**config.mk**
```make
export PLATFORM = ihp-sg13g2
export DESIGN_NAME = fetch_control_unit
export DESIGN_NICKNAME = d
export VERILOG_FILES = /design/src/rtl/fetch_control_unit.sv
export SDC_FILE = /design/constraint.sdc
export NUM_CORES = 1
export LEC_CHECK = 0
export BUFFER_PORTS_ARGS = -buffer_cell sg13g2_buf_2
export CAP_MARGIN = 20
export CORE_UTILIZATION = 52
export DETAILED_ROUTE_END_ITERATION = 10
export HOLD_SLACK_MARGIN = 0.12
export PLACE_DENSITY = 0.81
export SETUP_SLACK_MARGIN = 0.05
export SLEW_MARGIN = 0
export SYNTH_ARGS = -nofsm -noshare
export SYNTH_HDL_FRONTEND = slang
export SYNTH_SLANG_ARGS = --single-unit
```
**constraint.sdc**
```tcl
create_clock -name clk -period 1.3 [get_ports clk]
set_clock_uncertainty 0.1 [all_clocks]
set_input_delay 0.325 -clock clk [delete_from_list [all_inputs] [get_ports clk]]
set_output_delay 0.325 -clock clk [all_outputs]
set_load 0.1 [all_outputs]
```
**src/rtl/fetch_control_unit.sv**
```systemverilog
// Fetch sequencing controller: arbitrates EX redirects, ID load-use stalls and imem waits
// into PC / IF-ID / ID-EX control. Optional perf counters are enabled by FETCH_PERF_CNT_EN.
module fetch_control_unit #(
  parameter int DATA_WIDTH  = 32,
  parameter int BOOT_CYCLES = 2,
  parameter int CNT_WIDTH   = 32
) (
  input  logic                  clk,
  input  logic                  rst_n,
  input  logic                  EX_branch_taken_i,
  input  logic [DATA_WIDTH-1:0] EX_branch_target_i,
  input  logic                  ID_load_use_hazard_i,
  input  logic                  IF_imem_ready_i,
  output logic                  IF_pc_write_en_o,
  output logic                  IF_PCSrc_o,
  output logic [DATA_WIDTH-1:0] IF_branch_target_addr_o,
  output logic                  IFID_write_en_o,
  output logic                  IFID_flush_o,
  output logic                  IDEX_flush_o,
  output logic [1:0]            ctrl_state_o
`ifdef FETCH_PERF_CNT_EN
  ,
  output logic [CNT_WIDTH-1:0]  perf_stall_cnt_o,
  output logic [CNT_WIDTH-1:0]  perf_redirect_cnt_o
`endif
);

  typedef enum logic [1:0] {
    ST_BOOT     = 2'd0,
    ST_RUN      = 2'd1,
    ST_WAIT_MEM = 2'd2,
    ST_REDIRECT = 2'd3
  } state_t;

  localparam int BW = (BOOT_CYCLES > 1) ? $clog2(BOOT_CYCLES) : 1;
  localparam logic [BW-1:0] BOOT_LAST = BW'(BOOT_CYCLES - 1);

  state_t                state, next_state;
  logic [BW-1:0]         boot_cnt;
  logic [DATA_WIDTH-1:0] redirect_q;
  logic                  latch_redirect;

  // Decision logic: outputs follow the current state and this cycle's events.
  always_comb begin
    next_state              = state;
    latch_redirect          = 1'b0;
    IF_pc_write_en_o        = 1'b0;
    IF_PCSrc_o              = 1'b0;
    IF_branch_target_addr_o = '0;
    IFID_write_en_o         = 1'b0;
    IFID_flush_o            = 1'b1;
    IDEX_flush_o            = 1'b1;
    case (state)
      ST_BOOT: begin
        if (boot_cnt == BOOT_LAST) next_state = ST_RUN;
      end
      ST_REDIRECT: begin
        // Wrong path already squashed on entry; only the memory matters here.
        IF_PCSrc_o              = 1'b1;
        IF_branch_target_addr_o = redirect_q;
        IDEX_flush_o            = 1'b0;
        IF_pc_write_en_o        = IF_imem_ready_i;
        if (IF_imem_ready_i) next_state = ST_RUN;
      end
      ST_RUN, ST_WAIT_MEM: begin
        IF_branch_target_addr_o = EX_branch_target_i;
        if (EX_branch_taken_i && IF_imem_ready_i) begin
          IF_pc_write_en_o = 1'b1;
          IF_PCSrc_o       = 1'b1;
          next_state       = ST_RUN;
        end else if (EX_branch_taken_i) begin
          latch_redirect = 1'b1;
          next_state     = ST_REDIRECT;
        end else if (ID_load_use_hazard_i) begin
          IFID_flush_o = 1'b0;
        end else if (!IF_imem_ready_i) begin
          IDEX_flush_o = 1'b0;
          next_state   = ST_WAIT_MEM;
        end else begin
          IF_pc_write_en_o = 1'b1;
          IFID_write_en_o  = 1'b1;
          IFID_flush_o     = 1'b0;
          IDEX_flush_o     = 1'b0;
          next_state       = ST_RUN;
        end
      end
      default: next_state = ST_BOOT;
    endcase
  end

  assign ctrl_state_o = state;

  always_ff @(posedge clk or negedge rst_n) begin
    if (!rst_n) begin
      state      <= ST_BOOT;
      boot_cnt   <= '0;
      redirect_q <= '0;
    end else begin
      state <= next_state;
      if (state == ST_BOOT) boot_cnt <= boot_cnt + BW'(1);
      if (latch_redirect) redirect_q <= EX_branch_target_i;
    end
  end

`ifdef FETCH_PERF_CNT_EN
  logic stall_inc, redirect_inc;
  assign stall_inc    = (state != ST_BOOT) && !IF_pc_write_en_o;
  assign redirect_inc = ((state == ST_RUN) || (state == ST_WAIT_MEM)) && EX_branch_taken_i;

  // Saturating counters: hold at all-ones rather than wrap.
  always_ff @(posedge clk or negedge rst_n) begin
    if (!rst_n) begin
      perf_stall_cnt_o    <= '0;
      perf_redirect_cnt_o <= '0;
    end else begin
      if (stall_inc && (perf_stall_cnt_o != '1))
        perf_stall_cnt_o <= perf_stall_cnt_o + CNT_WIDTH'(1);
      if (redirect_inc && (perf_redirect_cnt_o != '1))
        perf_redirect_cnt_o <= perf_redirect_cnt_o + CNT_WIDTH'(1);
    end
  end
`endif

endmodule

```
==> reports/metrics.cfg, run 1 <==
[run_status]
outcome = stopped before the end
lastStage = 5_1_grt
stop_error = [ERROR DPL-0038] Utilization greater than 100%, impossible to legalize

[cts]
cts_max_level = 3
cts_root_buffer = buf_4
cts_buffers = 9
cts_max_path_buffers = 2
ctsHoldBuffers = 0
clock_sinks = 35

[synth]
netlist_top_cells_area = dfrbpq_1 44%, mux2_1 30%, a22oi_1 9.0%
synthMuxAreaShare_pct = 30.1
synthXorXnorAreaFrac_pct = 0.752
ys_ff_latch = 35
synth_top_area_share_pct = 44.4
yosysTopAreaCell = dfrbpq_1
synth_nets = 244
synthCells = 207
ys_warn_count = 1
syn-mean-instance-area_um2 = 18.6
synth_comb_area_leader = multiplexers
synth_seq_area_share_pct = 44.4
synthDistinctLibCells = 22
synth_ff_type = dfrbpq_1
mappedNetlistArea_mm2 = 0.00386
synth.most_common_cell = mux2_1
synth_common_cells = 64 x mux2_1, 35 x dfrbpq_1, 33 x inv_1
synth_simple_gate_area_share_pct = 3.43
synth_compound_area_share_pct = 11.4

[floorplanning]
io_pins = 76
die_y_um = 121
floorplan.initialDensity_pct = 54.3
row_count = 22
die_w_um = 121

[placed_design]
dp.cells = 306
gp_congestion = 0.507
dp_hpwl_um = 8010
dp_slack_ps = -62.6
portBuffers = 75

[timing]
grt_worst_setup_endpoint = IF_branch_target_addr_o[16]
worst-endpoint-pin-kind = top-level output

[grt]
grt_max_degree = 9

logic make-up after synthesis:
family / Yosys count
XOR/XNOR: 2
flip-flops: 35
multiplexers: 64
AO/OA/AOI/OAI: 41
buffers and inverters: 50
AND/OR/NAND/NOR: 15
per-stage QoR:
stage | TNS, ps | cell area, um^2
3_5_place_dp | -1030 | 6440
2_1_floorplan | -7580 | 4150
4_1_cts | -8350 | 6990
3_3_place_gp | -34.1 | 6440
repair_timing:
item,in CTS
resized for setup,30
endpoints found under the setup margin,63
setup buffers,11
pin swaps,26
==> inputs of run 2 (changes only) <==
--- a/config.mk
+++ b/config.mk
@@ -7,11 +7,9 @@
 export LEC_CHECK = 0
 export BUFFER_PORTS_ARGS = -buffer_cell sg13g2_buf_2
 export CAP_MARGIN = 20
-export CORE_UTILIZATION = 52
+export CORE_UTILIZATION = 40
 export DETAILED_ROUTE_END_ITERATION = 10
-export HOLD_SLACK_MARGIN = 0.12
-export PLACE_DENSITY = 0.81
-export SETUP_SLACK_MARGIN = 0.05
+export PLACE_DENSITY_LB_ADDON = 0.15
 export SLEW_MARGIN = 0
 export SYNTH_ARGS = -nofsm -noshare
 export SYNTH_HDL_FRONTEND = slang
==> run 2 against run 1 <==
Synthesized cell count unchanged. The flow now finishes, with violations (setup timing). Synthesized area is the same.
==> reports/metrics.cfg, run 2 <==
[routing]
metal4WireLength_um = 142
vias = 1948
drc_errors = 0
wl_metal3_um = 3860
finalWirelength_um = 8970
top_layer = Metal5
wl_per_cell_um = 27.0
wl_metal2_um = 4960
antenna_left = 0
drtPass1Iterations = 4
vias_per_cell = 5.87
drtIter0Drc = 135

[timing]
max_freq_mhz = 667
setup_violations = 69
worst_slack_ps = -200
maxSlewViolCount = 0
final_hold_viol_count = 0
post-route-min-period_ps = 1500
rsz0062_at_grt = yes
worstMarginPinSlew_ps = 215
drv_fanout = 0
period_share_pct = 115
slew_headroom_pct = 91.4

[floorplanning]
n_tap_cell = 0
floorplan.initialDensity_pct = 41.7  ; -13 points
io_pins = 76  ; unchanged
row_count = 25  ; +14%
die_w_um = 133  ; +10%
dieArea_mm2 = 0.0177
die_y_um = 133  ; +10%
core-area_mm2 = 0.00925

[hold_path]
hold_depth = 1
worst_hold_path_type = register to register

[cells_and_area]
final_area_mm2 = 0.00689
top_register = redirect_q
ff_latch_area_mm2 = 0.00172
area_growth_pct = 78.5
largest_reg_flops = 32
nets = 366
diodes = 0
final_common_cell = mux2_1
drive_gt1_share_pct = 46.7
stdcell_count = 332
final_cell_mix = 64 x mux2_1, 49 x buf_2, 43 x buf_16, 33 x dfrbpq_1
multi_input_area_mm2 = 0.00178
n_fill_cell = 363

[placed_design]
dp.cells = 307  ; +0.33%
dp_slack_ps = -9.35  ; +53.2 ps
place_area_mm2 = 0.00637  ; -0.99%
dp_hpwl_um = 6800  ; -15%
gp_congestion = 0.538  ; +6.0%
portBuffers = 75  ; unchanged

[cts]
cts_max_level = 3  ; unchanged
cts_buffers = 9  ; unchanged
cts_root_buffer = buf_4
clock_sinks = 35  ; unchanged
ctsHoldBuffers = 0  ; unchanged
cts_max_path_buffers = 2  ; unchanged
insertion_delay_ps = 230
clkTransAtPathRegs_ps = 40
cts_tree = done

[grt]
grt_first_pass_wirelength_um = 13100
grt_max_degree = 9
overflow = 0
grt_antenna_before_repair = 0
grtUsageTotal_pct = 6.66
grt_pass1_vias = 2003

[setup_path]
reg2reg_depth = 8
max_stage_delay_ps = 210
required_ps = 880
crit_chain = buf_8 > buf_16 > mux2_1 > a22oi_1 > inv_4 > buf_16
critPathCaptureType = output pin
slowest_stage = dfrbpq_2
crit_path_start_kind = register
path_class = register to output pin
critPathTopFamily = buffers and inverters
critPathMaxFanout = 6
cp_common_cell = buf_16
cp.arrival_ps = 1080
path_buf_inv = 4
cp.depth = 6

[synth]
ys_warn_count = 1  ; unchanged
synth_seq_area_share_pct = 44.4  ; unchanged
synth_nets = 244  ; unchanged
synthCells = 207  ; unchanged
synthDistinctLibCells = 22  ; unchanged
synth_ff_type = dfrbpq_1
yosysTopAreaCell = dfrbpq_1
netlist_top_cells_area = dfrbpq_1 44%, mux2_1 30%, a22oi_1 9.0%
synth_common_cells = 64 x mux2_1, 35 x dfrbpq_1, 33 x inv_1
syn-mean-instance-area_um2 = 18.6  ; unchanged
synth_top_area_share_pct = 44.4  ; unchanged
ys_ff_latch = 35  ; unchanged
mappedNetlistArea_mm2 = 0.00386  ; unchanged
synth.most_common_cell = mux2_1

[job]
max_cap_viol_count = 0

[power]
p_comb_share_pct = 59.6
p_sw_share_pct = 34.8
net-switching-power_mw = 2.32
vdd_drop_max_v = 0.0174
power.internal_mw = 4.35
clkPwrFrac_pct = 7.9
p_per_area_mw_per_mm2 = 968
pwr-share-seq_pct = 32.5
leakage_nw = 246

[run_status]
outcome = finished, violations left
violations = setup timing

## run 2: cell counts after synthesis
No cell type changed its count.
## run 2: cells by family after synthesis
group                     count (synthesis)  synth area share, %
DFF                                      35                 44.4
and+or+nand+nor                          15                 3.43
buffers and inverters                    50                 9.83
xor gates and xnor gates                  2                0.752
muxes                                    64                 30.1
AOI/OAI and AO/OA                        41                 11.4
## run 2: final timing paths
check,from,endpoint,slack (ps)
setup / recovery,ctrl_state_o[0],IF_branch_target_addr_o[24],-200
hold / removal,boot_cnt,boot_cnt,190
setup reg to reg,ctrl_state_o[0],redirect_q[28],-40
hold reg to reg,boot_cnt,boot_cnt,190
max in group asynchronous,rst_n,redirect_q[4],580
min in group asynchronous,rst_n,redirect_q[29],230
## run 2: per-stage QoR
step	utilization (%)	hold slack, ps	power (mW)	TNS (ps)
floorplan	-	156	4.33	-7580
global placement	68.9	170	5.94	0
detailed placement	68.9	175	5.98	-9.35
CTS	71.5	185	6.56	-6250
global route	74.5	183	6.90	-10690
finish	74.5	191	6.67	-7150
## run 2: layer usage
layer,up-vias,GRT usage (%)
Metal1,1002,-
Metal2,912,17.1
Metal3,32,10.3
Metal4,2,0
Metal5,-,0
## run 2: power by group through the flow
stage | logic (mW) | registers, mW | clock network [mW]
finish | 3.97 | 2.17 | 0.529
global route | 4.11 | 2.20 | 0.583
CTS | 3.86 | 2.16 | 0.536
detailed placement | 3.81 | 2.18 | 0
global placement | 3.78 | 2.16 | 0
floorplan | 2.17 | 2.16 | 0
## run 2: final cells by class
type | count | share of cell area, %
clock buffers | 9 | 1.90
clock inverters | 5 | 0.395
inverters | 33 | 5.14
multi-input cells | 122 | 25.8
flip-flops and latches | 35 | 24.9
repair buffers | 128 | 41.8
## run 2: repair_timing
action / in CTS / in global routing
endpoints found under the hold margin: 0 / 0
gates resized for setup: 10 / 25
setup endpoints to repair: 37 / 63
pin swaps: 16 / 11
setup buffers: 2 / 10
Note: power is estimated with default switching activity, not from simulation.
==> inputs of run 3 (changes only) <==
--- a/config.mk
+++ b/config.mk
@@ -10,6 +10,7 @@
 export CORE_UTILIZATION = 40
 export DETAILED_ROUTE_END_ITERATION = 10
 export PLACE_DENSITY_LB_ADDON = 0.15
+export SKIP_LAST_GASP = 1
 export SLEW_MARGIN = 0
 export SYNTH_ARGS = -nofsm -noshare
 export SYNTH_HDL_FRONTEND = slang
==> run 3 against run 2 <==
The run still ends with setup timing unresolved. Register-to-register slack worse by 20 ps. Setup slack better by 0.89 ps. Cell count is 0.30% lower. Clock power is 0.8% higher. Global-route usage hardly changed. Count of clock-buffer cells in the layout stayed put. Non-clock buffer count is 1 lower. Wire length is 0.80% lower. Via count is 1.5% lower. Sequential share of layout area is 0.24 points higher. Sequential power hardly changed. Hold slack worse by 8.0 ps. Critical endpoint unchanged.
==> reports/metrics.cfg, run 3 (same netlist as run 2, synthesis figures left out) <==
[run_status]
outcome = finished, violations left
violations = setup timing

[setup_path]
r2r_slack_ps = -60  ; -20 ps
reg2reg_from = ctrl_state_o[0]
critPathMaxFanout = 6  ; unchanged
critPathCaptureType = output pin
crit_path_start_kind = register
cp_common_cell = buf_16
max_stage_delay_ps = 210  ; about the same
required_ps = 880  ; about the same
reg2reg_depth = 8  ; unchanged
path_class = register to output pin
r2r-end = redirect_q[28]
cp.arrival_ps = 1070  ; about the same
crit_chain = buf_8 > buf_16 > mux2_1 > a22oi_1 > inv_4 > buf_16
path_buf_inv = 4  ; unchanged
critPathTopFamily = buffers and inverters
slowest_stage = dfrbpq_2

[floorplanning]
io_pins = 76  ; unchanged
core-area_mm2 = 0.00925  ; unchanged
row_count = 25  ; unchanged
die_w_um = 133  ; unchanged
die_y_um = 133  ; unchanged
n_tap_cell = 0  ; unchanged
floorplan.initialDensity_pct = 41.7  ; unchanged
dieArea_mm2 = 0.0177  ; unchanged

[timing]
setup_violations = 52  ; -25%
post-route-min-period_ps = 1500  ; -0.891 ps
period_share_pct = 115  ; about the same
drv_fanout = 0  ; unchanged
rsz0062_at_grt = yes
final_hold_viol_count = 0  ; unchanged
max_freq_mhz = 667  ; about the same
worst_slack_ps = -199  ; +0.891 ps
worstMarginPinSlew_ps = 215  ; unchanged
maxSlewViolCount = 0  ; unchanged
slew_headroom_pct = 91.4  ; unchanged
setup_tns_ps = -6510  ; +634 ps

[cells_and_area]
largest_reg_flops = 32  ; unchanged
final_cell_mix = 64 x mux2_1, 48 x buf_2, 42 x buf_16, 33 x dfrbpq_1
diodes = 0  ; unchanged
stdcell_count = 331  ; -0.30%
final_common_cell = mux2_1
top_register = redirect_q
nets = 365  ; -0.27%
drive_gt1_share_pct = 46.2  ; -0.46 points
area_growth_pct = 76.8

[power]
p_sw_share_pct = 34.9  ; +0.070 points
power.internal_mw = 4.32  ; -0.63%
leakage_nw = 247  ; +0.46%
p_comb_share_pct = 59.3  ; -0.3 points
pwr-share-seq_pct = 32.7  ; +0.2 points
clkPwrFrac_pct = 8.0  ; about the same
vdd_drop_max_v = 0.0175  ; +0.87%
p_per_area_mw_per_mm2 = 972  ; +0.43%
net-switching-power_mw = 2.31  ; -0.32%

[cts]
ctsHoldBuffers = 0  ; unchanged
cts_tree = done
cts_buffers = 9  ; unchanged
cts_root_buffer = buf_4
clock_sinks = 35  ; unchanged
clkTransAtPathRegs_ps = 40  ; about the same
cts_max_path_buffers = 2  ; unchanged
insertion_delay_ps = 230  ; about the same
cts_max_level = 3  ; unchanged

[hold_path]
hp-start = boot_cnt
hold_end = boot_cnt
hold_depth = 1  ; unchanged
worst_hold_path_type = register to register

[routing]
vias = 1918  ; -1.5%
wl_per_cell_um = 26.9  ; -0.50%
drtIter0Drc = 125  ; -7.4%
drtPass1Iterations = 4  ; unchanged
finalWirelength_um = 8900  ; -0.80%
antenna_left = 0  ; unchanged
drc_errors = 0  ; unchanged
vias_per_cell = 5.79  ; -1.2%

[grt]
grtUsageTotal_pct = 6.65  ; -0.011 points
grt_pass1_vias = 1999  ; -0.20%
overflow = 0  ; unchanged
grt_antenna_before_repair = 0  ; unchanged
grt_first_pass_wirelength_um = 13100  ; -0.28%
grt_max_degree = 9  ; unchanged

[placed_design]
dp_hpwl_um = 6800  ; unchanged
portBuffers = 75  ; unchanged
gp_congestion = 0.538  ; unchanged
dp.cells = 307  ; unchanged

[job]
max_cap_viol_count = 0  ; unchanged

==> run 3: cell types whose count changed in the layout (fill, tap and decap cells not counted), sizes merged <==
| cell | delta |
|---|---|
| buf | -1 |
==> run 3: area by class of cell <==
| cell class | instances | area [um^2] |
|---|---|---|
| repair buffers | 127 | 2820 |
| fillers | 372 | 2430 |
| multi-input cells | 122 | 1780 |
| flip-flops and latches | 35 | 1720 |
| inverters | 33 | 354 |
| clock buffers | 9 | 131 |
| clock inverters | 5 | 27.2 |
==> run 3: stage by stage <==
step	area, um^2	total power [mW]	hold WS (ps)	worst slack, ps	utilization (%)
after global placement	6370	5.94	170	9.14	68.9
after floorplan	4150	4.33	156	-451	-
after global routing	6820	6.86	183	-264	73.7
final	6820	6.63	183	-199	73.7
after CTS	6610	6.56	185	-193	71.4
after detailed placement	6370	5.98	175	-9.35	68.9
==> run 3: timing repair <==
item | in CTS | in global routing
resized for setup | 9 | 20
setup buffers | 2 | 9
pin swaps | 15 | 10
setup endpoints to repair | 37 | 63
==> run 3: per-layer routing <==
metal   GRT usage [%]  wire (um)  part of all wire [%]
Metal2           17.1       5000                    56
Metal3           10.3       3780                    43
Metal4              0        103                   1.2
Metal5              0          8                 0.090
==> run 3: power by group through the flow <==
stage | clock [mW] | sequential (mW) | combinational, mW
5_1_grt | 0.581 | 2.20 | 4.08
2_1_floorplan | 0 | 2.16 | 2.17
4_1_cts | 0.536 | 2.16 | 3.86
6_report | 0.533 | 2.17 | 3.93
3_3_place_gp | 0 | 2.16 | 3.78
3_5_place_dp | 0 | 2.18 | 3.81
==> run 3: worst max path at each step <==
stage | from | end | cells past startpoint
after CTS | ctrl_state_o[0] | IF_branch_target_addr_o[21] | 6
final | ctrl_state_o[0] | IF_branch_target_addr_o[24] | 6
after global routing | ctrl_state_o[0] | IF_branch_target_addr_o[23] | 6
after floorplan | ctrl_state_o[0] | IF_PCSrc_o | 4
after global placement | EX_branch_taken_i | IDEX_flush_o | 5
after detailed placement | EX_branch_taken_i | IDEX_flush_o | 5
==> inputs of run 4 (changes only) <==
--- a/config.mk
+++ b/config.mk
@@ -15,3 +15,4 @@
 export SYNTH_ARGS = -nofsm -noshare
 export SYNTH_HDL_FRONTEND = slang
 export SYNTH_SLANG_ARGS = --single-unit
+export TNS_END_PERCENT = 30
==> run 4 against run 3 <==
The flow still finishes with violations (setup timing). Largest cell class unchanged. Global-route usage shrank 0.12 points. Maximum frequency grew 2.1%. Sequential power is essentially flat.
==> reports/metrics.cfg, run 4 (same netlist as run 2, synthesis figures left out) <==
[placed_design]
gp_congestion = 0.517  ; -3.8%
portBuffers = 75  ; unchanged
dp_hpwl_um = 6750  ; -0.64%
place_area_mm2 = 0.00626  ; -1.7%

[cts]
cts_tree = done
cts_max_level = 3  ; unchanged
clock_sinks = 35  ; unchanged
clkTransAtPathRegs_ps = 40  ; about the same
cts_buffers = 9  ; unchanged
ctsHoldBuffers = 0  ; unchanged
insertion_delay_ps = 210  ; -20 ps
cts_root_buffer = buf_4
cts_max_path_buffers = 2  ; unchanged

[floorplanning]
n_tap_cell = 0  ; unchanged
core-area_mm2 = 0.00925  ; unchanged
io_pins = 76  ; unchanged
dieArea_mm2 = 0.0177  ; unchanged
row_count = 25  ; unchanged
die_y_um = 133  ; unchanged
die_w_um = 133  ; unchanged
floorplan.initialDensity_pct = 41.7  ; unchanged

[cells_and_area]
final_area_mm2 = 0.00666  ; -2.4%
final_cell_mix = 64 x mux2_1, 50 x buf_2, 39 x buf_16, 33 x dfrbpq_1, 32 x a22oi_1
area_growth_pct = 72.6
diodes = 0  ; unchanged
n_fill_cell = 391  ; +5.1%
final_common_cell = mux2_1
top_register = redirect_q
largest_reg_flops = 32  ; unchanged
drive_gt1_share_pct = 47.0  ; +0.73 points
nets = 360  ; -1.4%

[setup_path]
cp.arrival_ps = 1040  ; -30 ps
crit_chain = buf_8 > buf_16 > mux2_1 > a22oi_1 > inv_4 > buf_16
r2r-end = redirect_q[4]
slowest_stage = dfrbpq_2
r2r_slack_ps = 0  ; +60 ps
startpoint = ctrl_state_o[0]
critPathTopFamily = buffers and inverters
critPathMaxFanout = 8  ; +2
max_stage_delay_ps = 210  ; about the same
crit_path_start_kind = register
cp.depth = 6  ; unchanged
cp_common_cell = buf_16
required_ps = 880  ; about the same
path_buf_inv = 4  ; unchanged
reg2reg_from = ctrl_state_o[0]
critPathCaptureType = output pin
crit_end = IF_branch_target_addr_o[16]
path_class = register to output pin
reg2reg_depth = 7  ; -1

[job]
max_cap_viol_count = 0  ; unchanged

[grt]
grt_first_pass_wirelength_um = 13100  ; +0.50%
overflow = 0  ; unchanged
grt_antenna_before_repair = 0  ; unchanged
grtUsageTotal_pct = 6.53  ; -0.12 points
grt_pass1_vias = 2053  ; +2.7%
grt_max_degree = 9  ; unchanged

[timing]
max_freq_mhz = 681  ; +2.1%
worst_slack_ps = -168  ; +31.5 ps
setup_tns_ps = -4970  ; +1540 ps
setup_violations = 37  ; -29%
final_hold_viol_count = 0  ; unchanged
drv_fanout = 0  ; unchanged
hold_ws_ps = 185  ; +2.21 ps
period_share_pct = 113  ; -2.4 points
maxSlewViolCount = 0  ; unchanged
slew_headroom_pct = 90.3  ; -1.1 points
rsz0062_at_grt = yes
worstMarginPinSlew_ps = 243  ; +27.7 ps
post-route-min-period_ps = 1470  ; -31.5 ps

[power]
leakage_nw = 253  ; +2.4%
vdd_drop_max_v = 0.0178  ; +1.4%
finalPower_mw = 6.52  ; -1.7%
p_per_area_mw_per_mm2 = 979  ; +0.72%

[routing]
drtPass1Iterations = 4  ; unchanged
vias = 1836  ; -4.3%
drtIter0Drc = 86  ; -31%
drc_errors = 0  ; unchanged
vias_per_cell = 5.60  ; -3.4%
finalWirelength_um = 8110  ; -8.9%
antenna_left = 0  ; unchanged
wl_per_cell_um = 24.7  ; -8.1%

[hold_path]
worst_hold_path_type = register to register

[run_status]
outcome = finished, violations left
violations = setup timing

## run 4: cell types whose count changed in the layout (fill, tap and decap cells not counted), moves of 2 or more
cell    before  now
inv_4       32   18
inv_2        0   13
buf_1       22   17
buf_16      42   39
buf_4       13   16
buf_2       48   50
## run 4: repair_timing
item / in CTS / in global routing
setup endpoints to repair: 38 / 64
pin swaps: 10 / 10
gates resized for setup: 19 / 16
setup buffers: 4 / 2
## run 4: per-stage QoR
step / cells / worst slack, ps / utilization, %
floorplan: 207 / -451 / -
global placement: 306 / 10.5 / 67.7
detailed placement: 306 / -80.7 / 67.7
CTS: 326 / -186 / 71.1
global route: 328 / -246 / 72.0
finish: 328 / -168 / 72.0
## run 4: layout make-up
| cell class | instances | area, um^2 | area share [%] |
|---|---|---|---|
| clock buffers | 11 | 145 | 2.18 |
| clock inverters | 5 | 27.2 | 0.408 |
| inverters | 33 | 301 | 4.52 |
| multi-input cells | 122 | 1780 | 26.7 |
| flip-flops and latches | 35 | 1720 | 25.8 |
| repair buffers | 122 | 2690 | 40.4 |
## run 4: layer usage
metal   routed length, um  up-vias  track usage [%]
Metal3               3690       14             10.7
Metal5                  0        -                0
Metal1                  -      989                -
Metal2               4320      833             16.0
Metal4                 92        0                0
## run 4: worst min-delay path by stage
stage / startpoint / depth (start not counted) / end / slack, ps
after floorplan: boot_cnt / 1 / boot_cnt / 160
after global placement: boot_cnt / 1 / boot_cnt / 170
after detailed placement: boot_cnt / 1 / boot_cnt / 170
after CTS: boot_cnt / 1 / boot_cnt / 180
after global routing: EX_branch_target_i[13] / 2 / redirect_q[13] / 190
final: boot_cnt / 1 / boot_cnt / 190
## run 4: power by group
group	internal (mW)	switching, mW
clock	0.282	0.251
combinational	1.99	1.84
sequential	2.02	0.138
total	4.29	2.23
